File: config.mk
export PLATFORM = asap7
export DESIGN_NAME = lead_1_scan
export DESIGN_NICKNAME = d
export VERILOG_FILES = /design/src/rtl/lead_1_pkg.sv /design/src/rtl/lead_1_pe.sv /design/src/rtl/lead_1_scan.sv
export SDC_FILE = /design/constraint.sdc
export NUM_CORES = 1
export LEC_CHECK = 0
export BUFFER_PORTS_ARGS = -buffer_cell BUFx3_ASAP7_75t_R
export CAP_MARGIN = 40
export CORE_ASPECT_RATIO = 0.75
export CORE_MARGIN = 1.5
export CORE_UTILIZATION = 57
export CORNER = BC
export DETAILED_ROUTE_END_ITERATION = 16
export PLACE_DENSITY = 0.84
export REMOVE_ABC_BUFFERS = 1
export SETUP_SLACK_MARGIN = 5.0
export SLEW_MARGIN = 10
export SYNTH_ARGS = -nofsm -noshare
export SYNTH_HDL_FRONTEND = slang
export SYNTH_SLANG_ARGS = --single-unit
File: constraint.sdc
# times in ps, capacitances in fF
create_clock -name clk -period 310 [get_ports clk]
set_clock_uncertainty 15 [all_clocks]
set_input_delay 15.5 -clock clk [delete_from_list [all_inputs] [get_ports clk]]
set_output_delay 15.5 -clock clk [all_outputs]
set_load 2 [all_outputs]
File: src/rtl/lead_1_pkg.sv
// lead_1_pkg: shared types for the iterative set-bit scanner.
//   scan_dir_t   - scan order of a word (MSB-first or LSB-first)
//   scan_state_t - scanner control state
package lead_1_pkg;

  typedef enum logic {DIR_MSB, DIR_LSB} scan_dir_t;

  typedef enum logic {S_IDLE, S_SCAN} scan_state_t;

endpackage : lead_1_pkg

File: src/rtl/lead_1_pe.sv
// lead_1_pe: combinational, parametrised priority encoder.
//   data   [N-1:0] word to encode
//   dir            DIR_MSB selects the highest set bit, DIR_LSB the lowest
//   index  [W-1:0] position of the selected bit (0 when data is all-zero)
//   valid          at least one bit of data is set
//   onehot [N-1:0] the selected bit alone (all-zero when !valid)
//   multi          more than one bit of data is set
module lead_1_pe
  import lead_1_pkg::*;
#(
  parameter int N = 8,
  localparam int W = $clog2(N)
) (
  input  logic [N-1:0] data,
  input  scan_dir_t    dir,
  output logic [W-1:0] index,
  output logic         valid,
  output logic [N-1:0] onehot,
  output logic         multi
);

  // The loop runs towards the winning end, so the last hit seen is the
  // one selected.
  always_comb begin
    // NOTE: every output gets a default first so no path can infer a latch.
    index = '0;
    valid = 1'b0;
    if (dir == DIR_MSB) begin
      for (int i = 0; i < N; i++) begin
        if (data[i]) begin
          index = W'(i);
          valid = 1'b1;
        end
      end
    end else begin
      for (int i = N - 1; i >= 0; i--) begin
        if (data[i]) begin
          index = W'(i);
          valid = 1'b1;
        end
      end
    end
  end

  assign onehot = valid ? (N'(1) << index) : '0;

  // Clearing the lowest set bit leaves something only if two or more were set.
  assign multi = |(data & (data - N'(1)));

endmodule : lead_1_pe

File: src/rtl/lead_1_scan.sv
// lead_1_scan: accepts an N-bit word and streams the index of every set bit,
// one per beat, MSB-first or LSB-first as chosen with the word.
//   clk, rst_n                    clock, synchronous active-low reset
//   in_valid/in_ready             input word handshake
//   in_data [N-1:0], in_lsb_first word and its scan order
//   out_valid/out_ready           beat handshake
//   out_index [W-1:0]             bit position of the current set bit
//   out_seq   [W-1:0]             beat number within the word
//   out_last                      final beat of the word
//   out_empty                     the word was all-zero (single beat)
module lead_1_scan
  import lead_1_pkg::*;
#(
  parameter int N = 8,
  localparam int W = $clog2(N)
) (
  input  logic         clk,
  input  logic         rst_n,
  input  logic         in_valid,
  output logic         in_ready,
  input  logic [N-1:0] in_data,
  input  logic         in_lsb_first,
  output logic         out_valid,
  input  logic         out_ready,
  output logic [W-1:0] out_index,
  output logic [W-1:0] out_seq,
  output logic         out_last,
  output logic         out_empty
);

  scan_state_t  state, state_n;
  logic [N-1:0] resid, resid_n;
  scan_dir_t    dir, dir_n;
  logic [W-1:0] seq, seq_n;
  logic         empty, empty_n;

  logic [W-1:0] pe_index;
  logic         pe_valid;
  logic [N-1:0] pe_onehot;
  logic         pe_multi;
  logic         in_fire, out_fire;

  lead_1_pe #(.N(N)) u_pe (
    .data   (resid),
    .dir    (dir),
    .index  (pe_index),
    .valid  (pe_valid),
    .onehot (pe_onehot),
    .multi  (pe_multi)
  );

  assign out_index = pe_valid ? pe_index : '0;
  assign out_seq   = seq;
  assign out_last  = !pe_multi;
  assign out_empty = empty;

  // Both handshake outputs are held low while reset is asserted.
  assign out_valid = rst_n && (state == S_SCAN);
  // Accepting during the final beat lets the next word follow without a bubble.
  assign in_ready  = rst_n && ((state == S_IDLE) ||
                               ((state == S_SCAN) && out_last && out_ready));

  assign in_fire  = in_valid && in_ready;
  assign out_fire = out_valid && out_ready;

  always_comb begin
    state_n = state;
    resid_n = resid;
    dir_n   = dir;
    seq_n   = seq;
    empty_n = empty;
    if (in_fire) begin
      state_n = S_SCAN;
      resid_n = in_data;
      dir_n   = scan_dir_t'(in_lsb_first);
      seq_n   = '0;
      empty_n = (in_data == '0);
    end else if (out_fire) begin
      if (out_last) begin
        state_n = S_IDLE;
      end else begin
        resid_n = resid & ~pe_onehot;
        seq_n   = seq + W'(1);
      end
    end
  end

  // NOTE: state is updated with non-blocking assignments so every register
  // samples the values from before this edge.
  always_ff @(posedge clk) begin
    if (!rst_n) begin
      state <= S_IDLE;
      resid <= '0;
      dir   <= DIR_MSB;
      seq   <= '0;
      empty <= 1'b0;
    end else begin
      state <= state_n;
      resid <= resid_n;
      dir   <= dir_n;
      seq   <= seq_n;
      empty <= empty_n;
    end
  end

endmodule : lead_1_scan

File: asap7_excerpts/config.mk
# Excerpt of asap7/config.mk
# A value set with ?= is a default, which the design's own settings replace.
export DONT_USE_CELLS          = *x1p*_ASAP7* *xp*_ASAP7*
export DONT_USE_CELLS          += SDF* ICG*
export MIN_ROUTING_LAYER       ?= M2
export MIN_CLK_ROUTING_LAYER   ?= M4
export MAX_ROUTING_LAYER       ?= M7
File: asap7_excerpts/tech.lef
# Excerpt of asap7/lef/asap7_tech_1x_201209.lef
LAYER M1
  TYPE ROUTING ;
  DIRECTION VERTICAL ;
  PITCH 0.036 ;
  WIDTH 0.018 ;
END M1
LAYER M2
  TYPE ROUTING ;
  DIRECTION HORIZONTAL ;
  WIDTH 0.018 ;
  PITCH 0.045 0.036 ;
END M2
LAYER M3
  TYPE ROUTING ;
  DIRECTION VERTICAL ;
  PITCH 0.036 ;
  WIDTH 0.018 ;
END M3
LAYER M4
  TYPE ROUTING ;
  DIRECTION HORIZONTAL ;
  PITCH 0.048 ;
  WIDTH 0.024 ;
END M4
LAYER M5
  TYPE ROUTING ;
  DIRECTION VERTICAL ;
  PITCH 0.048 ;
  WIDTH 0.024 ;
END M5
LAYER M6
  TYPE ROUTING ;
  DIRECTION HORIZONTAL ;
  PITCH 0.064 ;
  WIDTH 0.032 ;
END M6
LAYER M7
  TYPE ROUTING ;
  DIRECTION VERTICAL ;
  PITCH 0.064 ;
  WIDTH 0.032 ;
  TYPE ROUTING ;
  DIRECTION VERTICAL ;
END M7
# Excerpt of asap7/lef/asap7sc7p5t_28_R_1x_220121a.lef
SITE asap7sc7p5t
  CLASS CORE ;
  SIZE 0.054 BY 0.270 ;
END asap7sc7p5t
File: asap7_excerpts/setRC.tcl
# Excerpt of asap7/setRC.tcl
# kohm/um and fF/um, for estimates until the routed wires are extracted.
set_layer_rc -layer M2 -resistance 4.62311E-02 -capacitance 1.84542E-01
set_layer_rc -layer M3 -resistance 3.63251E-02 -capacitance 1.53955E-01
set_layer_rc -layer M4 -resistance 2.03083E-02 -capacitance 1.89434E-01
set_layer_rc -layer M5 -resistance 1.93005E-02 -capacitance 1.71593E-01
set_layer_rc -layer M6 -resistance 1.18619E-02 -capacitance 1.76146E-01
set_layer_rc -layer M7 -resistance 1.25311E-02 -capacitance 1.47030E-01
set_wire_rc -signal -resistance 3.23151E-02 -capacitance 1.73323E-01
set_wire_rc -clock -resistance 5.13971E-02 -capacitance 1.44549E-01
File: asap7_excerpts/cells.lib
/* Excerpt of the cell library that the flow read, with its values unchanged. Cells: for some kinds
   of gate, the type with the most total area after synthesis of the first run. It also covers part
   of the worst setup path after synthesis of the first run. Delay tables are given for some arcs of
   that path. Units and nominal conditions, the same in each file, are given once. Other cells,
   attributes and tables are omitted. */
/* asap7/lib/NLDM/asap7sc7p5t_AO_RVT_FF_nldm_211120.lib.gz */
library (asap7sc7p5t_AO_RVT_FF_nldm_211120) {
  delay_model : table_lookup;
  capacitive_load_unit (1,ff);
  leakage_power_unit : "1pW";
  time_unit : "1ps";
  voltage_unit : "1V";
  nom_temperature : 0;
  nom_voltage : 0.77;
  operating_conditions (PVT_0P77V_0C) {
    process : 1;
    temperature : 0;
    voltage : 0.77;
  }
  lu_table_template (delay_template_7x7_x1) {
    variable_1 : input_net_transition;
    variable_2 : total_output_net_capacitance;
  }
  cell (AO21x1_ASAP7_75t_R) {
    area : 0.08748;
    leakage_power () {
      value : 82.0151;
    }
    pin (Y) {
      direction : output;
      function : "(A1 * A2) + (B)";
      max_capacitance : 46.08;
    }
    pin (A1) {
      direction : input;
      capacitance : 0.620008;
      rise_capacitance : 0.620008;
      fall_capacitance : 0.611597;
    }
    pin (A2) {
      direction : input;
      capacitance : 0.634173;
      rise_capacitance : 0.634173;
      fall_capacitance : 0.634001;
    }
    pin (B) {
      direction : input;
      capacitance : 0.634463;
      rise_capacitance : 0.626818;
      fall_capacitance : 0.634463;
    }
  }
  cell (AO21x2_ASAP7_75t_R) {
    area : 0.10206;
    pin (Y) {
      direction : output;
      function : "(A1 * A2) + (B)";
      max_capacitance : 92.16;
      timing () {
        related_pin : "A2";
        timing_sense : positive_unate;
        timing_type : combinational;
        cell_fall (delay_template_7x7_x1) {
          index_1 ("5, 10, 20, 40, 80, 160, 320");
          index_2 ("1.44, 2.88, 5.76, 11.52, 23.04, 46.08, 92.16");
          values ( \
            "16.7343, 19.2061, 23.3113, 30.533, 44.1168, 70.8559, 124.174", \
            "18.0613, 20.5338, 24.6547, 31.8668, 45.4693, 72.2183, 125.54", \
            "21.1075, 23.5467, 27.6445, 34.8209, 48.4105, 75.1648, 128.49", \
            "25.8621, 28.4088, 32.6052, 39.9467, 53.5583, 80.3119, 133.636", \
            "32.5199, 35.1963, 39.4532, 46.8562, 60.6122, 87.4001, 140.715", \
            "41.918, 44.8302, 49.3718, 56.8789, 70.5378, 97.3706, 150.884", \
            "55.5977, 58.8653, 63.8751, 71.8558, 85.725, 112.469, 165.646" \
          );
        }
      }
    }
    pin (A1) {
      direction : input;
      capacitance : 0.619635;
      rise_capacitance : 0.619635;
      fall_capacitance : 0.612907;
    }
    pin (A2) {
      direction : input;
      capacitance : 0.635558;
      rise_capacitance : 0.635482;
      fall_capacitance : 0.635558;
    }
    pin (B) {
      direction : input;
      capacitance : 0.635811;
      rise_capacitance : 0.628616;
      fall_capacitance : 0.635811;
    }
  }
}
/* asap7/lib/NLDM/asap7sc7p5t_INVBUF_RVT_FF_nldm_220122.lib.gz */
library (asap7sc7p5t_INVBUF_RVT_FF_nldm_211120) {
  cell (INVx1_ASAP7_75t_R) {
    area : 0.04374;
    leakage_power () {
      value : 32.6162;
    }
    pin (Y) {
      direction : output;
      function : "!A";
      max_capacitance : 46.08;
    }
    pin (A) {
      direction : input;
      capacitance : 0.683716;
      rise_capacitance : 0.683678;
      fall_capacitance : 0.683716;
    }
  }
}
/* asap7/lib/NLDM/asap7sc7p5t_SIMPLE_RVT_FF_nldm_211120.lib.gz */
library (asap7sc7p5t_SIMPLE_RVT_FF_nldm_250407) {
  lu_table_template (delay_template_7x7) {
    variable_1 : input_net_transition;
    variable_2 : total_output_net_capacitance;
  }
  cell (OR3x1_ASAP7_75t_R) {
    area : 0.08748;
    cell_leakage_power : 72.8067;
    leakage_power () {
      value : 72.8067;
    }
    pin (Y) {
      direction : output;
      function : "(A) + (B) + (C)";
      max_capacitance : 46.08;
      timing () {
        related_pin : "C";
        timing_sense : positive_unate;
        timing_type : combinational;
        cell_fall (delay_template_7x7) {
          index_1 ("5, 10, 20, 40, 80, 160, 320");
          index_2 ("0.72, 1.44, 2.88, 5.76, 11.52, 23.04, 46.08");
          values ( \
            "19.7481, 22.3152, 26.5745, 33.9556, 47.627, 74.3527, 127.546", \
            "20.6325, 23.1986, 27.4568, 34.8433, 48.5186, 75.2448, 128.466", \
            "22.3352, 24.8895, 29.1497, 36.5426, 50.231, 76.9363, 130.167", \
            "24.8863, 27.5249, 31.9081, 39.4055, 53.1461, 79.8719, 133.097", \
            "28.8688, 31.6153, 36.1276, 43.787, 57.6517, 84.5071, 137.781", \
            "35.5537, 38.5003, 43.2339, 51.0964, 65.1403, 92.0723, 145.468", \
            "46.9844, 50.262, 55.4162, 63.687, 78.1133, 105.19, 158.615" \
          );
        }
      }
    }
    pin (A) {
      direction : input;
      capacitance : 0.653695;
      rise_capacitance : 0.653695;
      fall_capacitance : 0.652467;
    }
    pin (B) {
      direction : input;
      capacitance : 0.613187;
      rise_capacitance : 0.60146;
      fall_capacitance : 0.613187;
    }
    pin (C) {
      direction : input;
      capacitance : 0.646268;
      rise_capacitance : 0.633163;
      fall_capacitance : 0.646268;
    }
  }
}
/* asap7/lib/NLDM/asap7sc7p5t_SEQ_RVT_FF_nldm_220123.lib */
library (asap7sc7p5t_SEQ_RVT_FF_nldm_220123) {
  cell (DFFHQNx1_ASAP7_75t_R) {
    area : 0.2916;
    leakage_power () {
      value : 150.698;
    }
    pin (QN) {
      direction : output;
      function : "IQN";
      max_capacitance : 46.08;
    }
    pin (CLK) {
      direction : input;
      capacitance : 0.52201;
      rise_capacitance : 0.517449;
      fall_capacitance : 0.52201;
    }
    pin (D) {
      direction : input;
      capacitance : 0.62135;
      rise_capacitance : 0.62135;
      fall_capacitance : 0.619256;
    }
    ff (IQN,IQNN) {
      clocked_on : "CLK";
      next_state : "!D";
    }
  }
}
Word-level counts from Yosys, hierarchy flattened --
Cells that the tools add are included.
Word-level totals: flip-flop bits (word level) 14, input port bits 13, output and inout port bits 10, logic and storage cells 71
Operators by class: add/sub/neg operators 2, eq/ne operators 1, shift-type cells 1, multiplexer cells 41, bitwise operators 5, reduce and logical (&&, ||, !) cells 16
Operator list (number):
- 2-to-1 mux 3 bit | 14
- 2-to-1 mux 8 bit | 4
- 2-to-1 mux 1 bit | 21
- bitwise AND 8 bit | 2
- logical NOT 8 bit | 1
- NOT 8 bit | 1
- OR reduction 8 bit | 1
- left shift 1 x 3 -> 8 bit, first input constant | 1
- subtractor 8 x 1 -> 8 bit, second input constant | 1
- logical AND 1 bit | 6
- AND reduction 2 bit | 3
- 2-to-1 mux 2 bit | 2
- nonzero test 2 bit | 2
- adder 3 x 1 -> 3 bit, second input constant | 1
- != test 2 x 1 -> 1 bit, second input constant | 1
- NOT 1 bit | 2
- OR reduction 2 bit | 1
- logical NOT 1 bit | 1
- logical OR 1 bit | 1

Logic depth before layout (Yosys ltp) --
Gate-level depths: netlist of the first run.
depth after elaboration 16, depth in mapped cells 8

Cells and area by module --
From an unflattened synthesis of the first run, not the netlist that was laid out.
Second synthesis, totals: cells, all modules 145, area total of the unflattened synthesis 15.994 um^2
By module, submodules not included:
- lead_1_scan | instances 1, cells an instance 95, area an instance 10.731 um^2, seq. area each 4.082 um^2
- lead_1_pe | instances 1, cells an instance 50, area an instance 5.263 um^2, seq. area each 0.000 um^2

Worst setup path after synthesis of the first run --
OpenSTA, ideal clock, no wires.
path kind reg2reg, start register resid[7], end register resid[1], library setup time 9.2 ps, data arrival time 193.3 ps, required time 285.8 ps, slack 92.5 ps, cell stages (with the launch flop) 7, path buffers 0, cell sequence DFFHQNx1 -> OA211x2 -> OA22x2 -> AO21x2 -> OR3x1 -> OR3x1 -> AO32x1
Between the ends: longest elaborated chain between the ends 16, elaborated cells on any way between the ends 39
Ends and longest elaborated chain:
- start: declaration | RTL line lead_1_scan.sv:32 | logic [N-1:0] resid, resid_n;
- start signal: assignment | RTL line lead_1_scan.sv:99 | resid <= resid_n;
- 2-to-1 mux 3 bit (8 in a row) | RTL line lead_1_pe.sv:37 | if (data[i]) begin
- 2-to-1 mux 3 bit | RTL line lead_1_pe.sv:28 | if (dir == DIR_MSB) begin
- left shift 1 x 3 -> 8 bit | RTL line lead_1_pe.sv:45 | assign onehot = valid ? (N'(1) << index) : '0;
- 2-to-1 mux 8 bit | RTL line lead_1_pe.sv:45
- NOT 8 bit | RTL line lead_1_scan.sv:82 | resid_n = resid & ~pe_onehot;
- bitwise AND 8 bit | RTL line lead_1_scan.sv:82
- 2-to-1 mux 8 bit | RTL line lead_1_scan.sv:79 | if (out_last) begin
- 2-to-1 mux 8 bit | RTL line lead_1_scan.sv:78 | end else if (out_fire) begin
- 2-to-1 mux 8 bit | RTL line lead_1_scan.sv:72 | if (in_fire) begin
Several ways; a longest one is shown, not always the timed one. The select of a mux whose other input is x is not followed. A chain may end at the register's enable or synchronous reset.

Final worst setup path of the first run --
start register resid[2], end output port out_index[0]
Between the ends: longest elaborated chain between the ends 8, elaborated cells on any way between the ends 21
Ends and longest elaborated chain:
- 2-to-1 mux 2 bit / 2-to-1 mux 1 bit (equally long branches) (2 in a row) | RTL line lead_1_pe.sv:30 | if (data[i]) begin
- 2-to-1 mux 3 bit / 2-to-1 mux 1 bit (equally long branches) (4 in a row) | RTL line lead_1_pe.sv:30
- 2-to-1 mux 3 bit / 2-to-1 mux 1 bit (equally long branches) | RTL line lead_1_pe.sv:28
- 2-to-1 mux 3 bit (*) | RTL line lead_1_scan.sv:52 | assign out_index = pe_valid ? pe_index : '0;
- end: declaration | RTL line lead_1_scan.sv:25 | output logic [W-1:0] out_index,
Mark *: on every way between the ends. The rest lies on a longest branch, timed or not.

Cells and area after synthesis of the first run, for the excerpt's cell types --
Instances and area:
- DFFHQNx1 | number 14, total area 4.082 um^2
- AO21x1 | number 12, total area 1.050 um^2
- OR3x1 | number 11, total area 0.962 um^2
- INVx1 | number 18, total area 0.787 um^2
- AO21x2 | number 1, total area 0.102 um^2
- other types (23) | number 50, total area 5.963 um^2
- total | number 106, total area 12.947 um^2

Slew, load and delay along the worst setup path after synthesis of the first run --
OpenSTA, ideal clock, no wires.
Launch: path kind reg2reg, clock arrival at the launching flip-flop 0.0 ps
Arcs:
- DFFHQNx1 | arc CLK->QN, edge in and out rise->fall, input slew 0.0 ps, output load 5.09 fF, arc delay 46.8 ps, output arrival 46.8 ps
- OA211x2 | arc C->Y, edge in and out fall->fall, input slew 35.1 ps, output load 0.65 fF, arc delay 35.7 ps, output arrival 82.5 ps
- OA22x2 | arc A2->Y, edge in and out fall->fall, input slew 9.4 ps, output load 2.36 fF, arc delay 20.5 ps, output arrival 103.1 ps
- AO21x2 | arc A2->Y, edge in and out fall->fall, input slew 10.9 ps, output load 5.23 fF, arc delay 24.2 ps, output arrival 127.2 ps
- OR3x1 | arc C->Y, edge in and out fall->fall, input slew 17.2 ps, output load 1.28 fF, arc delay 23.9 ps, output arrival 151.1 ps
- OR3x1 | arc C->Y, edge in and out fall->fall, input slew 11.4 ps, output load 0.51 fF, arc delay 20.1 ps, output arrival 171.2 ps
- AO32x1 | arc A3->Y, edge in and out fall->fall, input slew 7.7 ps, output load 0.62 fF, arc delay 22.1 ps, output arrival 193.3 ps
At the end point: data arrival time 193.3 ps, required time 285.8 ps, slack 92.5 ps

==> results of run 1 <==
critical path, stage by stage, from the launching register on:
cell and delay [ps]:
DFFHQNx1 60, AND2x2 26, AO221x1 25, AO21x1 25, AND2x2 19, BUFx3 13
stage by stage:
stage	util [%]	setup slack [ps]	hold slack, ps	cells
floorplan	-	88.6	2.22	101
global placement	73.3	81.7	14.6	151
detailed placement	73.3	79.2	14.8	151
CTS	82.7	80.1	1.64	177
global route	82.7	73.0	2.09	177
finish	82.7	77.4	2.30	177
Yosys cell counts (2+ instances only):
| cell type | count |
|---|---|
| OR3x1 | 11 |
| OA211x2 | 2 |
| AND2x2 | 6 |
| BUFx2 | 2 |
| NOR3x1 | 2 |
| AND4x1 | 3 |
| DFFHQNx1 | 14 |
| AOI21x1 | 5 |
| AO32x1 | 8 |
| AND3x1 | 2 |
| OAI21x1 | 2 |
| INVx1 | 18 |
| NAND2x1 | 2 |
| BUFx6f | 3 |
| AO21x1 | 12 |
| XNOR2x2 | 2 |
flip-flops by register name, indices dropped and copies added, names as in the netlist:
| name | flops |
|---|---|
| dir | 1 |
| out_empty | 1 |
| out_seq | 3 |
| resid | 8 |
| state | 1 |
what timing repair did:
| action | in CTS | in global routing |
|---|---|---|
| hold buffers | 22 | 0 |
| endpoints found under the hold margin | 11 | 0 |
| setup endpoints to repair | 0 | 0 |
worst min-delay path by stage:
stage | from | to | slack, ps | depth (start not counted)
after global placement | in_data[5] | resid[5]$_SDFFE_PN0P_ | 15 | 2
after floorplan | in_valid | state$_SDFFE_PN0P_ | 2 | 2
after global routing | in_data[0] | resid[0]$_SDFFE_PN0P_ | 2 | 4
after detailed placement | in_data[4] | resid[4]$_SDFFE_PN0P_ | 15 | 2
after CTS | in_data[4] | resid[4]$_SDFFE_PN0P_ | 2 | 4
final | in_data[0] | resid[0]$_SDFFE_PN0P_ | 2 | 4
routing by layer:
metal | part of all wire (%) | global-route usage (%) | vias to the layer above
M2 | 33 | 15.0 | 636
M1 | - | - | 465
M6 | 0 | 0 | 0
M4 | 12 | 2.96 | 27
M7 | 0 | 0 | -
M3 | 48 | 14.2 | 115
M5 | 5.7 | 2.95 | 0
where the power goes:
part           total (W)  internal (W)  switching, W
clock network  0.0000451     0.0000208     0.0000242
logic          0.0000709     0.0000370     0.0000339
registers      0.0000826     0.0000734    0.00000920
total           0.000199      0.000131     0.0000673
layout make-up:
cell class	count	area share [%]
well taps	28	4.79
multi-input cells	68	43.6
clock buffers	4	1.97
inverters	19	4.96
flip-flops and latches	14	24.0
repair buffers	44	20.7
cells by family (layout without fill, tap and decap cells):
group	count (synthesis)	after routing
flops	14	14
fa+ha+maj	1	1
simple gates	31	31
compound gates	34	34
xor+xnor	2	2
buf+inv	24	67
==> key figures, run 1 <==
STA
  • Final Max Tran Viols: 0
  • RSZ-0062 raised after global routing: false
  • Crit share post-route: 75.0%
  • FMAX: 4.30 GHz
  • Endpoints failing setup: 0
  • Minimum clock period: 233 ps
  • Setup TNS: 0 ps
  • Least-Margin Pin Slew: ~72 ps
  • Final Hold Viols: 0
  • Worst slew margin: 77.4%

Routing
  • Post-route ant nets: 0
  • 1st-iter DRT viols: 26
  • Drt pass-1 iters: 4
  • Final WL: 332 microns
  • Detailed-route DRC error count: 0
  • WL M3: 161 microns
  • Via count: roughly 1.2k
  • Routed wl M4: 41 microns
  • Post-DR wirelength/cell: 1.88 microns
  • Detailed-route vias per instance: about 7
  • M2 WL: ~110 microns

Synth
  • Mapped Cells: between 100 and 150
  • Yosys reg bits: 14
  • Largest family of logic cells by synthesized area: compound AO/OA/AOI/OAI gates
  • Post-synthesis cell area: 12.9 sq um
  • Mean post-synth cell area: 0.122 sq um
  • Register area share after synthesis: a little under a third
  • Simple-Gate Fraction of Synth Area: between 20% and 30%
  • Xor/xnor share of the synthesized area: 2.48%
  • Synth Flop Type: DFFHQNx1
  • Largest area contributor in the netlist: DFFHQNx1
  • Synth top area cells: DFFHQNx1, AO21x1, OR3x1, AO32x1, INVx1
  • Adder-Cell Fraction of Synth Area: 1.01%
  • Asr flop ratio synth: 0%
  • YS warnings: 1
  • Compound-Gate Fraction of Synth Area: 29.8%
  • Post-synth top area share: a little under a third
  • Post-synth cell types: 28

Setup path
  • Worst Setup EP: out_index[0]
  • Critical Path RT: 280 ps
  • Setup CP Type: register to output pin
  • CP max FO: 9
  • Worst R2R Setup Slack: 78 ps
  • Reg2reg start: resid[6]$_SDFFE_PN0P_
  • Critical path startpoint category: register
  • CP Capture Type: output pin
  • CP Launch Point: resid[2]$_SDFFE_PN0P_
  • R2R depth: 6
  • Reg2reg end: out_seq[1]$_SDFFE_PP0P_
  • CP arrival: around 200 ps

Global routing
  • Total congestion overflow: 0
  • Largest net degree at the start of global routing: 14
  • First-pass GRT wire length: 538 microns
  • Vias in the first global route: 1162
  • GRT Resource Usage Total: under 10%

Clock tree
  • CTS root buf: BUFx2
  • Total CTS buffers: 3
  • Sink Count: 14
  • Max clock buf depth: 2
  • Setup bufs post-CTS: 0
  • Clk Latency, worst-skew pair: roughly 33 ps
  • CTS tree: done
  • Post-CTS Resized: 0
  • H-Tree Depth: 1
  • CTS clk-pin slew, worst paths: 20 ps

Floorplanning
  • IO Pins: 23
  • Core Footprint: 20.6 sq um
  • Starting Density: 62.8%
  • Die X: 8.50 microns
  • Cell row count: 14
  • Die Ht: 7.13 microns
  • Die Area: 60.6 sq um

Finish
  • Area of the multi-input gates: 7.44 sq um
  • Nets: 163
  • Storage element area: ~4.1 sq um
  • Layout Area Growth over Synthesis: 31.6%
  • Fill count: 93
  • Share of layout cells above drive strength 1: 43.6%
  • Commonest non-fill, non-tap cell in the layout: BUFx2
  • Commonest non-fill, non-tap cells in the layout: BUFx2, BUFx3, INVx1, DFFHQNx1, AO21x1
  • Design Area, Final: ~17 sq um
  • ANT cells: 0

Pwr
  • Power Total: 0.000199 W
  • Leak: 10.2 nW
  • Pwr dens: between 10000 and 15000 nW/um^2
  • Worst vdd ir: roughly 0.0054 V

Job
  • Maxcap violations: 0

Placement
  • Cell Area, Placed: 15.1 sq um
  • Final GP Congestion: 0.493
  • IO buf count: 22
  • DP Wirelength: 218 microns

Run status
  • Status: completed

Min path
  • Hold crit path type: primary input to register
(Power assumes the default switching activity.)
==> run 2: changes to the inputs <==
--- a/config.mk
+++ b/config.mk
@@ -5,14 +5,15 @@
 export SDC_FILE = /design/constraint.sdc
 export NUM_CORES = 1
 export LEC_CHECK = 0
+export ABC_AREA = 1
 export BUFFER_PORTS_ARGS = -buffer_cell BUFx3_ASAP7_75t_R
 export CAP_MARGIN = 40
 export CORE_ASPECT_RATIO = 0.75
 export CORE_MARGIN = 1.5
-export CORE_UTILIZATION = 57
+export CORE_UTILIZATION = 51
 export CORNER = BC
 export DETAILED_ROUTE_END_ITERATION = 16
-export PLACE_DENSITY = 0.84
+export PLACE_DENSITY = 0.77
 export REMOVE_ABC_BUFFERS = 1
 export SETUP_SLACK_MARGIN = 5.0
 export SLEW_MARGIN = 10
==> constraint.sdc (replaced) <==
# times in ps, capacitances in fF
create_clock -name clk -period 190 [get_ports clk]
set_clock_uncertainty 15 [all_clocks]
set_input_delay 9.5 -clock clk [delete_from_list [all_inputs] [get_ports clk]]
set_output_delay 9.5 -clock clk [all_outputs]
set_load 2 [all_outputs]
==> key figures, run 2 <==
Pwr
  • Worst vdd ir: 0.00411 V (-24%)
  • Pwr dens: 15100 nW/um^2 (+29%)
  • Leak: 15.7 nW (+54%)
  • Power Total: 0.000370 W (+86%)

Routing
  • WL M3: 176 microns (+9.3%)
  • Via count: 1373 (+10%)
  • Drt pass-1 iters: 4 (unchanged)
  • Detailed-route vias per instance: 5.43 (-23%)
  • M2 WL: 131 microns (+21%)
  • Detailed-route DRC error count: 0 (unchanged)
  • Highest metal used: M5
  • Post-DR wirelength/cell: 1.38 microns (-26%)
  • Final WL: 349 microns (+5.1%)
  • Routed wl M4: 28 microns (-32%)
  • 1st-iter DRT viols: 31 (+19%)
  • Post-route ant nets: 0 (unchanged)

Clock tree
  • CTS root buf: BUFx2
  • Clk Latency, worst-skew pair: 31 ps (-2 ps)
  • Max clock buf depth: 2 (unchanged)
  • Sink Count: 14 (unchanged)
  • H-Tree Depth: 1 (unchanged)
  • CTS clk-pin slew, worst paths: 18 ps (-2 ps)
  • CTS tree: done
  • Total CTS buffers: 3 (unchanged)

STA
  • Endpoints failing setup: 17 (+17)
  • Setup slack after layout: -25.8 ps (-103 ps)
  • Crit share post-route: 114%
  • Hold WS: 0.915 ps (-1.39 ps)
  • Final Hold Viols: 0 (unchanged)
  • Worst slew margin: 88.7% (+11 points)
  • FMAX: between 4 and 5 GHz
  • Minimum clock period: 216 ps
  • Setup TNS: -245 ps (-245 ps)
  • Least-Margin Pin Slew: 36.0 ps (-36.4 ps)
  • RSZ-0062 raised after global routing: true
  • Final Max Tran Viols: 0 (unchanged)

Finish
  • ANT cells: 0 (unchanged)
  • Share of layout cells above drive strength 1: 48.8% (+5.2 points)
  • Commonest non-fill, non-tap cells in the layout: BUFx3, INVx1, BUFx2, NOR2x1, NAND2x1
  • Final Core Density: 74.8% (-7.8 points)
  • Fill count: 167 (+80%)
  • Biggest register: resid
  • Storage element area: 4.13 sq um (+1.1%)
  • Area of the multi-input gates: 11.7 sq um (+57%)
  • Final non-filler cell total: 253 (+43%)
  • Commonest non-fill, non-tap cell in the layout: BUFx3
  • Max reg flops: 8 (unchanged)
  • Nets: 232 (+42%)
  • Layout Area Growth over Synthesis: 38.3%

Placement
  • DP Wirelength: 278 microns (+28%)
  • Final GP Congestion: 0.524 (+6.3%)
  • Placed Cells: 227 (+50%)
  • IO buf count: 22 (unchanged)

Floorplanning
  • IO Pins: 23 (unchanged)
  • Starting Density: 54.1% (-8.7 points)
  • Die Area: 79.6 sq um (+31%)
  • Cell row count: 18 (+4)
  • Core Footprint: 32.8 sq um (+59%)
  • Die X: 9.81 microns (+15%)
  • Die Ht: 8.11 microns (+14%)

Synth
  • Post-synth top area share: 23.0% (-8.5 points)
  • Post-synth top cells: INVx1, NAND2x1, NOR2x1
  • Adder-Cell Fraction of Synth Area: 0% (-1.0 points)
  • Most frequent cell after synthesis: INVx1
  • Mean post-synth cell area: 0.117 sq um (-4.3%)
  • Mapped Cells: 152 (+43%)
  • Synth top area cells: DFFHQNx1, AO31x2, AOI21x1, NAND2x1, NOR2x1
  • Post-synth cell types: 24 (-14%)
  • Xor/xnor share of the synthesized area: 0.903% (-1.6 points)
  • Register area share after synthesis: 23.0% (-8.5 points)
  • Synth Flop Type: DFFHQNx1
  • Post-synthesis cell area: 17.8 sq um (+37%)
  • YS warnings: 1 (unchanged)
  • Yosys reg bits: 14 (unchanged)
  • Simple-Gate Fraction of Synth Area: 32.2% (+8.1 points)
  • Largest family of logic cells by synthesized area: simple AND/OR/NAND/NOR gates
  • Asr flop ratio synth: 0% (unchanged)
  • Largest area contributor in the netlist: DFFHQNx1
  • Compound-Gate Fraction of Synth Area: 32.0% (+2.2 points)

Setup path
  • CP max stage delay: 43 ps (-17 ps)
  • CP max FO: 4 (-5)
  • CP Capture Type: output pin
  • Worst path cell trace: NAND2x1 -> NOR2x1 -> OAI21x1 -> NOR2x2 -> AOI21x1 -> BUFx3 -> NOR2x1 -> BUFx3
  • Critical path startpoint category: register
  • Critical Path RT: 166 ps (-114 ps)
  • Setup CP Type: register to output pin
  • CP arrival: 191 ps (-11 ps)
  • Reg2reg start: resid[7]$_SDFFE_PN0P_
  • CP Launch Point: resid[3]$_SDFFE_PN0P_
  • CP max-delay cell: DFFHQNx1

Global routing
  • Total congestion overflow: 0 (unchanged)
  • First-pass GRT wire length: 629 microns (+17%)
  • GRT Resource Usage Total: 5.92% (-1.3 points)
  • Largest net degree at the start of global routing: 12 (-2)
  • Vias in the first global route: 1440 (+24%)

Min path
  • Hold_sp: in_data[3]
  • Hold crit path type: primary input to register

Job
  • Maxcap violations: 0 (unchanged)

Run status
  • Status: finished, violations left
  • Violated checks: negative setup slack
run 2: changes by cell type in the layout (fill, tap and decap cells not counted), moves of 7 or more:
cell,previous run,this run
BUFx3,22,48
NOR2x1,1,18
NAND2x1,2,16
INVx1,18,28
OAI21x1,2,12
OR3x1,11,1
AOI21x1,5,14
AO21x1,12,4
AO31x2,1,9
AO32x1,8,0
NAND2x2,0,7
run 2: cells by family (layout without fill, tap and decap cells):
kind of cell           after synthesis  in the layout
flip-flops                          14             14
AO/OA/AOI/OAI                       41             41
AND/OR/NAND/NOR                     55             55
XOR/XNOR                             1              1
buffers and inverters               41            106
run 2: stage by stage:
step / setup WS [ps] / cell area [sq um]
6_report: -25.8 / 24.6
5_1_grt: -33.1 / 24.6
4_1_cts: -26.5 / 24.7
3_5_place_dp: -25.4 / 22.2
3_3_place_gp: -21.7 / 22.2
2_1_floorplan: -26.7 / 17.3
run 2: area by class of cell:
| cell class | instances | area share, % |
|---|---|---|
| tap | 36 | 4.28 |
| inverter | 36 | 6.95 |
| clock buffer | 3 | 0.891 |
| multi-input combinational | 97 | 47.6 |
| timing repair buffer | 67 | 23.5 |
| sequential | 14 | 16.8 |
run 2: worst max-delay path, delay by kind of cell, from the launching register on:
family	cells	cell delay, ps
buf+inv	2	31
compound gates	2	27
simple gates	4	58
flops	1	43
run 2: metal layers:
metal  up-vias  GRT usage, %
M2         695          12.3
M3          59          12.7
M1         605             -
M4          14          1.51
M7           -             0
M5           0          2.17
M6           0             0
run 2: worst paths after layout:
path,end,slack [ps],depth (start not counted)
max,in_ready,-26,8
min reg2reg,out_empty$_SDFFE_PN0P_,22,1
min,resid[3]$_SDFFE_PN0P_,0.9,5
max reg2reg,out_seq[1]$_SDFFE_PP0P_,-20,10
run 2: what timing repair did:
item,CTS,global route
endpoints found under the setup margin,19,18
hold buffers,16,0
gates cloned,1,0
pin swaps,25,10
gates resized for setup,13,2
setup buffers,8,0
hold endpoints to repair,14,0
run 2: power by group:
part	switching, W	internal [W]	total (W)
clock	0.0000352	0.0000215	0.0000567
sequential	0.00000728	0.000119	0.000126
combinational	0.0000999	0.0000870	0.000187
